<file path="config.mk">
export PLATFORM = asap7
export DESIGN_NAME = fetch_queue
export DESIGN_NICKNAME = d
export VERILOG_FILES = /design/src/rtl/fetch_queue.sv
export SDC_FILE = /design/constraint.sdc
export NUM_CORES = 1
export LEC_CHECK = 0
export BUFFER_PORTS_ARGS = -buffer_cell BUFx4_ASAP7_75t_R
export CAP_MARGIN = 40
export CELL_PAD_IN_SITES_DETAIL_PLACEMENT = 1
export CELL_PAD_IN_SITES_GLOBAL_PLACEMENT = 1
export CORE_MARGIN = 1
export CORE_UTILIZATION = 44
export CORNER = WC
export CTS_CLUSTER_SIZE = 40
export DETAILED_ROUTE_END_ITERATION = 10
export PLACE_DENSITY_LB_ADDON = 0.05
export SYNTH_ARGS = -nofsm -noshare
export SYNTH_HDL_FRONTEND = slang
export SYNTH_SLANG_ARGS = --single-unit
</file>
<file path="constraint.sdc">
# times in ps, capacitances in fF
create_clock -name clk -period 540 [get_ports clk]
set_clock_uncertainty 15 [all_clocks]
set_input_delay 162 -clock clk [delete_from_list [all_inputs] [get_ports clk]]
set_output_delay 162 -clock clk [all_outputs]
set_load 1 [all_outputs]
</file>
<file path="src/rtl/fetch_queue.sv">
// rtl/fetch_queue.sv - fetch-to-decode instruction queue (circular buffer, flushable)
// Optional same-cycle empty-queue bypass: define FETCH_QUEUE_BYPASS_EN.

`ifndef BRANCH_PRED_M
`define BRANCH_PRED_M 8
`endif

module fetch_queue #(
  parameter int DEPTH  = 8,
  parameter int HIST_W = `BRANCH_PRED_M
) (
  input  logic                     clk,
  input  logic                     rst,
  input  logic                     flush,
  input  logic                     enq_valid,
  input  logic [31:0]              enq_inst,
  input  logic [31:0]              enq_pc,
  input  logic [31:0]              enq_pc_next,
  input  logic [63:0]              enq_order,
  input  logic [HIST_W-1:0]        enq_br_hist,
  output logic                     full,
  input  logic                     deq_ready,
  output logic                     deq_valid,
  output logic [31:0]              deq_inst,
  output logic [31:0]              deq_pc,
  output logic [31:0]              deq_pc_next,
  output logic [63:0]              deq_order,
  output logic [HIST_W-1:0]        deq_br_hist,
  output logic [$clog2(DEPTH):0]   count
);

  localparam int AW = $clog2(DEPTH);

  logic [AW:0]        head;
  logic [AW:0]        tail;
  logic [31:0]        mem_inst    [DEPTH];
  logic [31:0]        mem_pc      [DEPTH];
  logic [31:0]        mem_pc_next [DEPTH];
  logic [63:0]        mem_order   [DEPTH];
  logic [HIST_W-1:0]  mem_hist    [DEPTH];

  logic empty;
  logic bypass;
  logic enq_fire;
  logic deq_fire;

  assign empty = (head == tail);
  assign full  = (head[AW-1:0] == tail[AW-1:0]) && (head[AW] != tail[AW]);
  assign count = tail - head;

`ifdef FETCH_QUEUE_BYPASS_EN
  assign bypass = empty && enq_valid && !flush;
`else
  assign bypass = 1'b0;
`endif

  // A bypassed word that decode takes this cycle never lands in storage.
  assign enq_fire = enq_valid && !full && !flush && !(bypass && deq_ready);
  assign deq_fire = !empty && deq_ready && !flush;

  assign deq_valid   = !empty || bypass;
  assign deq_inst    = bypass ? enq_inst    : mem_inst[head[AW-1:0]];
  assign deq_pc      = bypass ? enq_pc      : mem_pc[head[AW-1:0]];
  assign deq_pc_next = bypass ? enq_pc_next : mem_pc_next[head[AW-1:0]];
  assign deq_order   = bypass ? enq_order   : mem_order[head[AW-1:0]];
  assign deq_br_hist = bypass ? enq_br_hist : mem_hist[head[AW-1:0]];

  always_ff @(posedge clk) begin
    if (rst) begin
      head <= '0;
      tail <= '0;
    end else if (flush) begin
      head <= tail;
    end else begin
      if (enq_fire) tail <= tail + 1'b1;
      if (deq_fire) head <= head + 1'b1;
    end
  end

  // Entry storage is deliberately left unreset.
  always_ff @(posedge clk) begin
    if (!rst && enq_fire) begin
      mem_inst[tail[AW-1:0]]    <= enq_inst;
      mem_pc[tail[AW-1:0]]      <= enq_pc;
      mem_pc_next[tail[AW-1:0]] <= enq_pc_next;
      mem_order[tail[AW-1:0]]   <= enq_order;
      mem_hist[tail[AW-1:0]]    <= enq_br_hist;
    end
  end

endmodule

</file>
==> metrics list, run 1 <==
- Global Route Usage Sum: 0.1410
- Counting cells, the worst reg-to-reg path comes to 8.
- Highest Clock Rate: 1311 MHz
- Synth area leader: DFFHQNx1_ASAP7_75t_R
* Non-filler instance count after layout: 8,716
- Worst IR Drop VDD: 3336 µV
- Routability-driven placement finished with a final weighted congestion of 0.5697.
- TritonCTS clock tree: done
* Placed insts: 8,516
* Floorplan die height: 48.68 µm
* Post-synth net total: 8,153
- Of all nets on the critical path, the largest fanout is 24.
- Yosys top cell area share: 0.4121
- In the post-synthesis netlist, the biggest area contributors are DFFHQNx1_ASAP7_75t_R 41%, AO21x1_ASAP7_75t_R 12%, AND4x1_ASAP7_75t_R 9.0%, OA211x2_ASAP7_75t_R 6.2%, BUFx2_ASAP7_75t_R 5.8%.
- The pre-antenna-repair detailed-routing pass consisted of 4 iterations.
- Residual DRC: 0
- The number of global-route vias before repair was 68,574.
* Yosys warning total: 1
* Portion of the clock cycle consumed by the worst path in the final layout: 1.413
- Die footprint: 2370 µm²
- The critical path goes through BUFx12f -> BUFx6f -> CKINVDCx8 -> BUFx12f -> OA211x2 -> OR3x1 -> OA21x2 -> BUFx4.
- The clock reaches the later pin of the worst-skew pair after 133 ps.
- For the worst setup path, the data required time is 363 ps.
- Worst hold slack: 65.17 ps
* CP Capture Type: output port
* Number of storage elements in the synthesis netlist: 1,355
* Most frequent cell on the critical path: BUFx12f_ASAP7_75t_R
- Via-per-instance ratio: 8.777
- Setup slack on the worst flop-to-flop path: -40 ps
* Failing checks: setup timing
- Averaged over all synthesized cells, the footprint is 0.1202 µm².
- After filler insertion, the fill cell instance count of the layout stands at 14,307.
- In this run, the number of DRC markers left after iteration 0 of detailed routing was 1,629.
- In this run the critical register-to-register path is launched from head[0]$_SDFFE_PP0P_.
- Setup repair after global routing missed its margin: yes
- Yosys cell types: 31
- The routed layout has 76,500 vias.
- The design draws 6220 µW.
- For this run, the register share of the synthesized area comes to 0.4121.
- Placement row count: 172
- Cell depth of the worst hold path: 2
- In this run the tightest slew margin relative to its limit is 0.2956.
* Power density over cell area: 5800 nW/µm²
- Clock transition at the registers of the reported paths: 28 ps
- On the critical path the largest part of the delay comes from buffers and inverters.
* ANT cells: 0
- Max-cap violations in this run came to 0.
- Run status: complete, but fails checks
- The synthesized netlist occupies a cell area of 958.8 µm².
- Entering global routing, the biggest net connects 75 pins.
- The worst setup path is of the reg -> out kind.
- Crit path buffers/inverters: 5
- The worst hold path belongs to the class in -> reg.
- Summing all flip-flop and latch instances after layout gives 395.2 µm².
- In the final layout, the share of cells above drive strength 1 is 0.2619.
- Clock buffer depth: 3
* R2r endpoint: mem_pc_next[1][20]$_DFFE_PP_
* I/O pin total: 347
* Die width: 48.68 µm
* Transition time at the pin with the least slew margin: 225.4 ps
- In this run the static leakage power is 15.47 µW.
- Multi-input combinational cell area: 446.1 µm²
- The path with the worst hold slack has its endpoint at mem_pc[6][5]$_DFFE_PP_.
- Arrival time at the worst endpoint: 586 ps
- Number of antenna-violating nets in the routed design: 0
- Hold repair after CTS inserted 0 buffers.
* Maximum level of the CTS H-tree: 3
* Worst setup slack after placement: -96.80 ps
- First-pass GRT wire length: 41,950 µm
- Initial Utilization: 0.4430
* Maximum cell stage delay along the critical path: 102 ps
- The final hold violation count came to 0.
* Final setup slack of the worst path: -222.9 ps
- Slowest stage cell on the critical path: DFFHQNx3_ASAP7_75t_R
- Clock tree synthesis selected as its root buffer the cell BUFx16f_ASAP7_75t_R.
* Launching element type of the critical path: flip-flop
- Clock tree synthesis inserted a total of 81 buffers.
- Setup violations remaining at the end of the flow were counted as 1,033.
- Highest metal layer used by the detailed router: M5
- Count of clock tree sinks: 1,355
* Post-synthesis cell count: 7,978
- Number of port buffers: 346
- The number of pins with negative max-slew slack in the final report is 0.
* Detailed Route WL: 29,170 µm
* DR WL M4: 2627 µm
- Relative to the synthesized area, the layout overhead comes to 11.86%.
- Wire segments on M3 add up to 14,230 µm in the final route.
* Mean routed wirelength per cell: 3.347 µm
- In the final routing, the length of wire on M2 measures 11,810 µm.
- Final net count: 8,403
- Detailed placement finished with a half-perimeter wire length of 18,860 µm.
- The core region is 2164 µm².
- The worst hold path begins at enq_pc[5].
- Total gr overflow: 0
* Final critical delay including setup and external delays: 762.9 ps
sequential cells by signal, summed over array words and instances (netlist names), named ones only:
register	count
head	4
mem_order	512
tail	4
mem_inst	256
mem_pc_next	256
mem_hist	64
mem_pc	256
how the worst max path moves through the flow:
stage                         start                         to  slack (ps)  cells past startpoint
after floorplan                 rst  mem_inst[3][11]$_DFFE_PP_          -7                      8
after global placement    flip-flop            deq_pc_next[12]         -95                      6
after detailed placement  flip-flop            deq_pc_next[10]         -97                      6
after CTS                 flip-flop              deq_order[41]        -237                      8
after global routing      flip-flop              deq_order[44]        -246                      8
final                     flip-flop            deq_pc_next[17]        -223                      8
area by class of cell:
cell class | instances | share of cell area
Sequential cell | 1355 | 0.3685
Clock buffer | 132 | 0.03881
Inverter | 1193 | 0.04931
Timing Repair inverter | 1 | 0.0002991
Timing Repair Buffer | 991 | 0.1148
Multi-Input combinational cell | 4605 | 0.4160
Clock inverter | 8 | 0.0005438
Tap cell | 431 | 0.01172
logic make-up after synthesis:
group | Yosys count | synth area share
AOI/OAI and AO/OA | 2535 | 0.2598
xor gates and xnor gates | 6 | 0.001019
DFF | 1355 | 0.4121
and+or+nand+nor | 2062 | 0.2038
buffers and inverters | 2018 | 0.1228
adders and majority gates | 2 | 0.0004258
timing repair:
action / CTS / global route
cloned: 23 / 15
setup buffers: 14 / 8
endpoints found under the setup margin: 770 / 1386
pin swaps: 25 / 27
resized for setup: 288 / 57
endpoints found under the hold margin: 0 / 0
power breakdown:
group | total (µW) | internal, µW | switching, µW
clock | 2190 | 1340 | 850
combinational | 1210 | 692 | 509
sequential | 2820 | 2700 | 117
total | 6220 | 4730 | 1480
placed cells by master (no fill, tap or decap), types with 28 or more instances in the layout:
cell type                n
OR4x1_ASAP7_75t_R      171
AO21x1_ASAP7_75t_R    1350
AOI21x1_ASAP7_75t_R    170
OA21x2_ASAP7_75t_R     505
INVx1_ASAP7_75t_R     1188
NAND2x1_ASAP7_75t_R    506
OA211x2_ASAP7_75t_R    506
BUFx4_ASAP7_75t_R      302
BUFx12f_ASAP7_75t_R     78
BUFx4f_ASAP7_75t_R      30
NOR2x1_ASAP7_75t_R     170
OR3x1_ASAP7_75t_R      345
DFFHQNx1_ASAP7_75t_R  1352
BUFx6f_ASAP7_75t_R     313
BUFx2_ASAP7_75t_R      173
AND4x1_ASAP7_75t_R     842
BUFx3_ASAP7_75t_R       92
BUFx5_ASAP7_75t_R       28
BUFx24_ASAP7_75t_R      74
metal layers:
metal,up-vias,track usage
M7,-,0
M6,0,0
M1,27916,-
M5,0,0.01882
M2,44037,0.3450
M3,4180,0.2953
M4,367,0.02475
synth_stat cells (all sizes together):
| cell type | count |
|---|---|
| AND2 | 5 |
| AND3 | 8 |
| AND4 | 842 |
| AND5 | 4 |
| AO21 | 1350 |
| AO31 | 1 |
| AO32 | 1 |
| AOI21 | 170 |
| AOI211 | 1 |
| BUF | 825 |
| DFFHQN | 1355 |
| FA | 2 |
| INV | 1193 |
| NAND2 | 507 |
| NOR2 | 172 |
| OA21 | 505 |
| OA211 | 506 |
| OAI21 | 1 |
| OR2 | 2 |
| OR3 | 345 |
| OR4 | 174 |
| OR5 | 3 |
| XNOR2 | 3 |
| XOR2 | 3 |
metrics by stage:
step / cell area [µm²] / setup TNS (ps) / utilization
6_report: 1072 / -45614 / 0.4955
5_1_grt: 1072 / -62099 / 0.4955
4_1_cts: 1067 / -43072 / 0.4932
3_5_place_dp: 1008 / -33997 / 0.4660
3_3_place_gp: 1008 / -33174 / 0.4660
2_1_floorplan: 960.6 / -1297 / -
Note: power is estimated with default switching activity, not from simulation.
==> inputs of run 2 (changes only) <==
--- a/config.mk
+++ b/config.mk
@@ -5,12 +5,13 @@
 export SDC_FILE = /design/constraint.sdc
 export NUM_CORES = 1
 export LEC_CHECK = 0
+export ABC_AREA = 1
 export BUFFER_PORTS_ARGS = -buffer_cell BUFx4_ASAP7_75t_R
 export CAP_MARGIN = 40
 export CELL_PAD_IN_SITES_DETAIL_PLACEMENT = 1
 export CELL_PAD_IN_SITES_GLOBAL_PLACEMENT = 1
 export CORE_MARGIN = 1
-export CORE_UTILIZATION = 44
+export CORE_UTILIZATION = 45
 export CORNER = WC
 export CTS_CLUSTER_SIZE = 40
 export DETAILED_ROUTE_END_ITERATION = 10
==> run 2 against run 1 <==
Effect of this change:
- the flow still finishes with violations (setup timing)
- total power grew 11%
- core utilization rose by 0.77 points
- via count increased by 13%
- sequential power about the same
- first-iteration DRC count fell by 27%
- cell count up 22%
- clock power up 12%
- area after synthesis rose by 26%
- global-route usage shrank 0.43 points
- die area grew 22%
- critical path type unchanged
- critical endpoint is now deq_pc[26]
- highest routed layer is now M7
==> metrics list, run 2 <==
- The average footprint of a synthesized cell came to 0.1248 µm² (+3.8%).
- By startpoint and endpoint, the worst setup path is classified as reg -> out.
- Detailed-route via count: 86,661 (+13%)
- The sink count of the clock tree came to 1,355 (unchanged).
* Number of flip-flops under the largest register name: 512 (unchanged)
- The largest voltage drop on the vdd net came to 2663 µV (-20%).
- Worst setup slack after placement: -87.52 ps (+9.276 ps)
* Detailed Route WL: 34,450 µm (+18%)
- The top-area cell type share of the netlist area came to 0.3268 (-0.08536).
- The area occupied by multi-input gates came to 674.7 µm² (+51%).
* First-pass GRT wire length: 49,400 µm (+18%)
* Fillcell total: 17,665 (+23%)
- Switching fraction of total power: 0.2737 (+0.03644)
- Cell-internal power: 5007 µW (+5.9%)
- The slew at the pin closest to its max-slew limit came to 224.9 ps (-0.4823 ps).
* Maximum level of the CTS H-tree: 3 (unchanged)
- The tightest min-delay check is of the in -> reg type.
- The y dimension of the die is 53.84 µm (+11%).
- The post-CTS clock slew at the launch and capture registers of the worst setup and hold paths was 21 ps (-7 ps).
- Failing checks: setup timing
- The overall track demand over capacity in global routing came to 0.1367 (-0.004293).
- Maximum number of pins on one net before global-route repair: 64 (-15%)
* Slowest stage cell on the critical path: DFFHQNx3_ASAP7_75t_R
- First-pass detailed-route iteration total: 4 (unchanged)
- Most frequent cell on the critical path: AO21x1_ASAP7_75t_R
* Top cells by instance count after synthesis: 1,525 x NAND2x1_ASAP7_75t_R, 1,515 x OAI21x1_ASAP7_75t_R, 1,366 x INVx1_ASAP7_75t_R
- The run finished, with violations left.
- TritonCTS clock tree: done
* Final critical delay including setup and external delays: 765.0 ps (+2.069 ps)
* Cells taking the most area after synthesis: DFFHQNx1_ASAP7_75t_R 33%, NAND3x1_ASAP7_75t_R 18%, OAI21x1_ASAP7_75t_R 15%, NAND2x1_ASAP7_75t_R 11%, AO21x1_ASAP7_75t_R 6.1%
* Post-synth net total: 9,867 (+21%)
- Max-slew violation count: 0 (unchanged)
- Compared with the post-synthesis result, the final layout area differs by 11.13%.
- Clock group share of total power: 0.354 (+0.002)
- Via-per-instance ratio: 8.150 (-7.1%)
* Static power due to leakage: 16.86 µW (+9.0%)
* Residual DRC: 0 (unchanged)
* Initial drt markers: 1,193 (-27%)
* Mean routed wirelength per cell: 3.239 µm (-3.2%)
- Worst-path cell chain: INVx6 -> BUFx10 -> BUFx5 -> AO21x1 -> AO21x1 -> AO21x1 -> NAND2x1 -> BUFx4
- Maximum cell stage delay along the critical path: 110 ps (+8 ps)
- The data arrival time of the worst path came to 588 ps (+2 ps).
- The relative contribution of combinational cells to total power came to 0.234 (+0.039).
* Most used standard cell by instance count after synthesis: NAND2x1_ASAP7_75t_R
* Die footprint: 2899 µm² (+22%)
* CP Capture Type: output port
* Setup TNS: -86,440 ps (-40,826 ps)
- Highest-count cells in the layout ignoring fill and taps: 1,515 x OAI21x1_ASAP7_75t_R, 1,515 x NAND2x1_ASAP7_75t_R, 1,358 x INVx1_ASAP7_75t_R
- Inserted Clock Buffers: 85 (+4.9%)
* Power density over cell area: 5147 nW/µm² (-11%)
- Yosys cell types: 25 (-19%)
* Fraction of layout cells with a size suffix above 1: 0.2088 (-0.05313)
- The achievable clock frequency was 1307 MHz (-0.27%).
- The number of violations of the max-capacitance limit is 0 (unchanged).
- The remaining global-route overflow is 0 (unchanged).
- The yosys synthesis warning count is 1 (unchanged).
* Setup repair after global routing missed its margin: yes
* Number of storage elements in the synthesis netlist: 1,355 (unchanged)
* Most frequently used flop master after synthesis: DFFHQNx1_ASAP7_75t_R
* Final setup slack of the worst path: -225.0 ps (-2.069 ps)
- Buffer cell driving the clock tree root: BUFx16f_ASAP7_75t_R
* Later-pin clock latency in the skew report: 138 ps (+5 ps)
- The number of buffer cells added on primary ports is 346 (unchanged).
* Placed insts: 10,411 (+22%)
- Synth area leader: DFFHQNx1_ASAP7_75t_R
* Launching element type of the critical path: flip-flop
* Placement row count: 191 (+11%)
* Non-filler instance count after layout: 10,633 (+22%)
- The maximum count of clock buffers along a single path was 3 (unchanged).
- Power share of the sequential group: 0.413 (-0.040)
- Max FO, Critical Path: 22 (-8.3%)
- Placed wire-length estimate after detailed placement: 23,650 µm (+25%)
* Final net count: 10,167 (+21%)
- The cell count after synthesis is 9,692 (+21%).
- The number of global-route vias before repair came to 80,175 (+17%).
* Synth Cell Area: 1209 µm² (+26%)
- The async set or reset register ratio after synthesis came to 0 (unchanged).
- The overall die width is 53.84 µm (+11%).
- The net switching component of the power came to 1893 µW (+28%).
* Total of hold buffers inserted after clock tree synthesis: 0 (unchanged)
- ANT cells: 0 (unchanged)
* Number of hold-slack violations in the final timing report: 0 (unchanged)
- The number of nets with antenna violations after detailed routing is 0 (unchanged).
* Core Box Area: 2671 µm² (+23%)
- The number of primary I/O pins came to 347 (unchanged).
- The routability-driven placement congestion ratio is 0.5695 (about the same).
- Total area of sequential cells: 395.2 µm² (about the same)
* Portion of the clock cycle consumed by the worst path in the final layout: 1.417 (+0.003831)
* Final setup vio count: 1,505 (+46%)
- Initial Utilization: 0.4528 (+0.009783)
- Sequential share of the synthesized area: 0.3268 (-0.08536)
- Req. time, crit path: 363 ps (about the same)
- Max_slew headroom: 0.2971 (+0.001507)
run 2: cell count changes after synthesis, sizes merged, moves of 196 or more:
cell	before	now
OAI21	1	1515
NAND3	0	1349
NAND2	507	1525
AND4	842	0
AO21	1350	844
OA211	506	0
OR3	345	1
BUF	825	1021
run 2: per-layer routing:
| layer | global-route usage | up-vias | wire length [µm] |
|---|---|---|---|
| M7 | 0 | - | 3 |
| M6 | 0 | 2 | 0 |
| M5 | 0.01956 | 2 | 749 |
| M4 | 0.01735 | 421 | 2072 |
| M3 | 0.2978 | 3424 | 17630 |
| M2 | 0.3245 | 51070 | 13990 |
| M1 | - | 31742 | - |
run 2: worst paths after layout:
kind                                startpoint  cells past startpoint  slack (ps)                            to
setup / recovery                     flip-flop                      8        -225                    deq_pc[26]
hold / removal                             rst                      2          42          head[3]$_SDFFE_PP0P_
setup reg to reg          tail[0]$_SDFFE_PP0P_                     10         -69    mem_order[3][38]$_DFFE_PP_
hold reg to reg   mem_pc_next[4][21]$_DFFE_PP_                      3          77  mem_pc_next[4][21]$_DFFE_PP_
run 2: logic make-up after synthesis:
logic type / share of synthesized area
adders and majority gates: 0.0003376
and+or+nand+nor: 0.2912
AOI/OAI and AO/OA: 0.2648
DFF: 0.3268
buffers and inverters: 0.1159
xor gates and xnor gates: 0.0009284
run 2: timing repair:
action,CTS,global route
setup buffers,4,33
cloned,3,29
hold endpoints to repair,0,0
endpoints found under the setup margin,1508,1521
pin swaps,8,74
gates resized for setup,118,216
run 2: through the flow:
step	util	hold WS, ps	power, µW	area (µm²)
4_1_cts	0.4977	11.28	6905	1329
2_1_floorplan	-	74.46	4093	1210
5_1_grt	0.5032	28.08	7093	1344
3_3_place_gp	0.4773	75.87	4482	1275
6_report	0.5032	41.91	6917	1344
3_5_place_dp	0.4773	76.82	4499	1275
run 2: final cells by class:
type	count	area share
clock buffer	136	0.03509
clock inverter	17	0.001009
inverter	1367	0.04489
multi-input combinational	5949	0.5021
sequential	1355	0.2941
tap	575	0.01248
timing repair buffer	1233	0.1103
timing repair inverter	1	0.0001085
run 2: power groups by stage:
| stage | logic [µW] | registers (µW) | clock network, µW |
|---|---|---|---|
| after floorplan | 1180 | 2910 | 0 |
| after global placement | 1550 | 2930 | 0 |
| after detailed placement | 1570 | 2930 | 0 |
| after CTS | 1590 | 2860 | 2460 |
| after global routing | 1690 | 2870 | 2530 |
| final | 1620 | 2850 | 2450 |
run 2: worst max-delay path, delay by kind of cell (launching register included):
kind | cells | cell delay (ps)
AO/OA/AOI/OAI | 3 | 112
buffers and inverters | 4 | 186
flip-flops | 1 | 110
AND/OR/NAND/NOR | 1 | 25
==> inputs of run 3 (changes only) <==
--- a/config.mk
+++ b/config.mk
@@ -11,11 +11,11 @@
 export CELL_PAD_IN_SITES_DETAIL_PLACEMENT = 1
 export CELL_PAD_IN_SITES_GLOBAL_PLACEMENT = 1
 export CORE_MARGIN = 1
-export CORE_UTILIZATION = 45
+export CORE_UTILIZATION = 40
 export CORNER = WC
 export CTS_CLUSTER_SIZE = 40
 export DETAILED_ROUTE_END_ITERATION = 10
-export PLACE_DENSITY_LB_ADDON = 0.05
+export PLACE_DENSITY = 0.73
 export SYNTH_ARGS = -nofsm -noshare
 export SYNTH_HDL_FRONTEND = slang
 export SYNTH_SLANG_ARGS = --single-unit
==> run 3 against run 2 <==
Effect of this change:
- the run still ends with setup timing unresolved
- total power rose by 0.15%
- design area down 0.42%
- critical path type unchanged
- global-route usage decreased by 1.5 points
- fmax shrank 2.5%
- critical path depth increased by 2
- setup slack lost 20 ps
- cell count is 0.35% lower
- critical endpoint is now deq_pc[15]
- clock power about the same
- sequential power about the same
- wire length fell by 1.7%
- via count hardly changed
- sequential cell count stayed put
==> metrics list, run 3 (synthesis results as in run 2) <==
- The flow ran to the end, but the final reports show violations.
- The checks that failed: setup timing.
* Power density over cell area: 5177 nW/µm² (+0.58%)
* Max Cap Violations: 0 (unchanged)
* Placement row count: 203 (+6.3%)
- Clock buffer depth: 4 (+1)
- Setup repair after global routing could not meet its margin everywhere.
- Placed insts: 10,368 (-0.41%)
- The M3 routing resource usage after global routing is 0.2632 (-0.03453).
- The average vias per placed instance came to 8.187 (+0.45%).
* First-pass GRT wire length: 49,280 µm (-0.24%)
- Final Util: 0.4445 (-0.05865)
* Initial drt markers: 1,358 (+14%)
- Grouping stages by cell kind, the critical path spends the most delay in buffers and inverters.
* Total chip power: 6927 µW (+0.15%)
- The static leakage came to 16.53 µW (-2.0%).
- Transition time at the pin with the least slew margin: 254.0 ps (+29.03 ps)
- The critical path is of the reg -> out type.
- The number of nets with antenna violations after detailed routing was 0 (unchanged).
- Most frequent cell on the critical path: BUFx12f_ASAP7_75t_R
- TritonCTS built the clock tree.
- The y dimension of the die is 56.98 µm (+5.8%).
* Initial Utilization: 0.4017 (-0.05106)
- STA classifies the critical path startpoint as a flip-flop.
- First-pass detailed-route iteration total: 6 (+2)
- Most common cell after layout, fill and taps aside: OAI21x1_ASAP7_75t_R
- Buffer cell driving the clock tree root: BUFx16f_ASAP7_75t_R
* Core Box Area: 3010 µm² (+13%)
* Portion of the clock cycle consumed by the worst path in the final layout: 1.453 (+0.03674)
- The largest individual stage delay along the critical path comes from the cell DFFHQNx3_ASAP7_75t_R.
* Global routing usage on M4: 0.02163 (+0.004282)
* Final net count: 10,089 (-0.77%)
- The sink count of the clock tree was 1,355 (unchanged).
* Req. time, crit path: 363 ps (about the same)
- CP Capture Type: output port
- The critical path goes through BUFx12f -> BUFx12f -> BUFx12f -> BUFx12f -> BUFx12f -> OA21x2 -> OA21x2 -> OAI21x1 -> NAND2x1 -> BUFx4f.
- Maximum level of the CTS H-tree: 3 (unchanged)
- The overall die width was 56.98 µm (+5.8%).
- Final setup slack of the worst path: -244.8 ps (-19.84 ps)
* Placed wire-length estimate after detailed placement: 23,440 µm (-0.87%)
- The headroom to the max-slew limit was 0.2064 (-0.09071).
* Class of the tightest hold or removal check: in -> reg
- Highest-count cells in the layout ignoring fill and taps: 1,515 x OAI21x1_ASAP7_75t_R, 1,512 x NAND2x1_ASAP7_75t_R, 1,358 x INVx1_ASAP7_75t_R
- The overall track demand over capacity in global routing came to 0.1218 (-0.01490).
- Later-pin clock latency in the skew report: 163 ps (+25 ps)
- The number of vias after detailed routing came to 86,746 (+0.098%).
- The M2 usage came to 0.2867 (-0.03781).
- Clock transition at the registers of the reported paths: 22 ps (about the same)
- The DRC violations left is 0 (unchanged).
- The final hold slack was 41.46 ps (-0.4495 ps).
* Final critical delay including setup and external delays: 784.8 ps (+19.84 ps)
- Number of hold-slack violations in the final timing report: 0 (unchanged)
- The number of hold-repair buffers added at the cts stage is 0 (unchanged).
* Highest Clock Rate: 1274 MHz (-2.5%)
- The proportion of layout cells with a drive suffix above 1 came to 0.2033 (-0.005484).
* Detailed Route WL: 33,870 µm (-1.7%)
- Placer Congestion: 0.5689 (-0.11%)
* Maximum cell stage delay along the critical path: 117 ps (+7 ps)
- The largest net degree at the start of global routing is 47 (-27%).
- The number of pins with negative max-slew slack in the final report was 0 (unchanged).
- Multi-input combinational cell area: 674.9 µm² (about the same)
- Most congested layer reported by global routing: M2
- Crit path buffers/inverters: 6 (+2)
- The remaining global-route overflow was 0 (unchanged).
- The CTS buffer count was 90 (+5.9%).
* ANT cells: 0 (unchanged)
- Number of flip-flops under the largest register name: 512 (unchanged)
- Mean routed wirelength per cell: 3.197 µm (-1.3%)
- The largest voltage drop on the vdd net is 2881 µV (+8.2%).
- Area added between synthesis and finish: 10.66%
- I/O pin total: 347 (unchanged)
- The non-filler instance count after layout came to 10,596 (-0.35%).
- The data arrival time of the worst path came to 608 ps (+20 ps).
- The number of global-route vias before repair was 81,660 (+1.9%).
* Final setup vio count: 1,509 (+0.27%)
* Max FO, Critical Path: 6 (-73%)
- Fillcell total: 18,305 (+3.6%)
* Total area of sequential cells: 395.2 µm² (unchanged)
* Die footprint: 3247 µm² (+12%)
- Number of port buffers: 346 (unchanged)
==> run 3: repair_timing <==
action                                 in CTS  in global routing
cloned                                     17                 11
setup endpoints to repair                1499               1521
gates resized for setup                   270                117
endpoints found under the hold margin       0                  0
setup buffers                              30                  9
pin swaps                                  78                 73
==> run 3: through the flow <==
| step | instance area, µm² | worst slack [ps] | TNS [ps] |
|---|---|---|---|
| final | 1338 | -244.8 | -96464 |
| after global routing | 1338 | -270.7 | -134013 |
| after CTS | 1332 | -263.5 | -91460 |
| after detailed placement | 1267 | -98.62 | -78094 |
| after global placement | 1267 | -100.0 | -71253 |
| after floorplan | 1210 | -11.99 | -2476 |
==> run 3: final cells by class <==
| cell class | count | area share |
|---|---|---|
| clock inverter | 20 | 0.001907 |
| multi-input combinational | 5949 | 0.5043 |
| inverter | 1367 | 0.04504 |
| clock buffer | 143 | 0.03525 |
| timing repair buffer | 1150 | 0.1047 |
| tap | 611 | 0.01331 |
| sequential | 1355 | 0.2953 |
| timing repair inverter | 1 | 0.00008717 |
==> run 3: final timing paths <==
check,end,cells after the start,startpoint,slack [ps]
setup reg to reg,mem_inst[0][8]$_DFFE_PP_,10,tail[0]$_SDFFE_PP0P_,-72
hold reg to reg,mem_order[5][62]$_DFFE_PP_,3,mem_order[5][62]$_DFFE_PP_,77
setup / recovery,deq_pc[15],10,flip-flop,-245
hold / removal,tail[3]$_SDFFE_PP0P_,3,rst,41
==> run 3: where the power goes <==
part / internal [µW] / switching, µW
clock network: 1540 / 918
logic: 734 / 868
registers: 2730 / 121
total: 5000 / 1910
==> run 3: tightest hold or removal path, stage by stage <==
cell and delay, ps:
BUFx12_ASAP7_75t_R 29, INVx6_ASAP7_75t_R 17, OA21x2_ASAP7_75t_R 27
==> run 3: metal layers <==
metal  vias up  wire, µm
M1       31591         -
M6           2         0
M5           2       675
M7           -         0
M3        4268     17170
M4         459      2945
M2       50424     13080
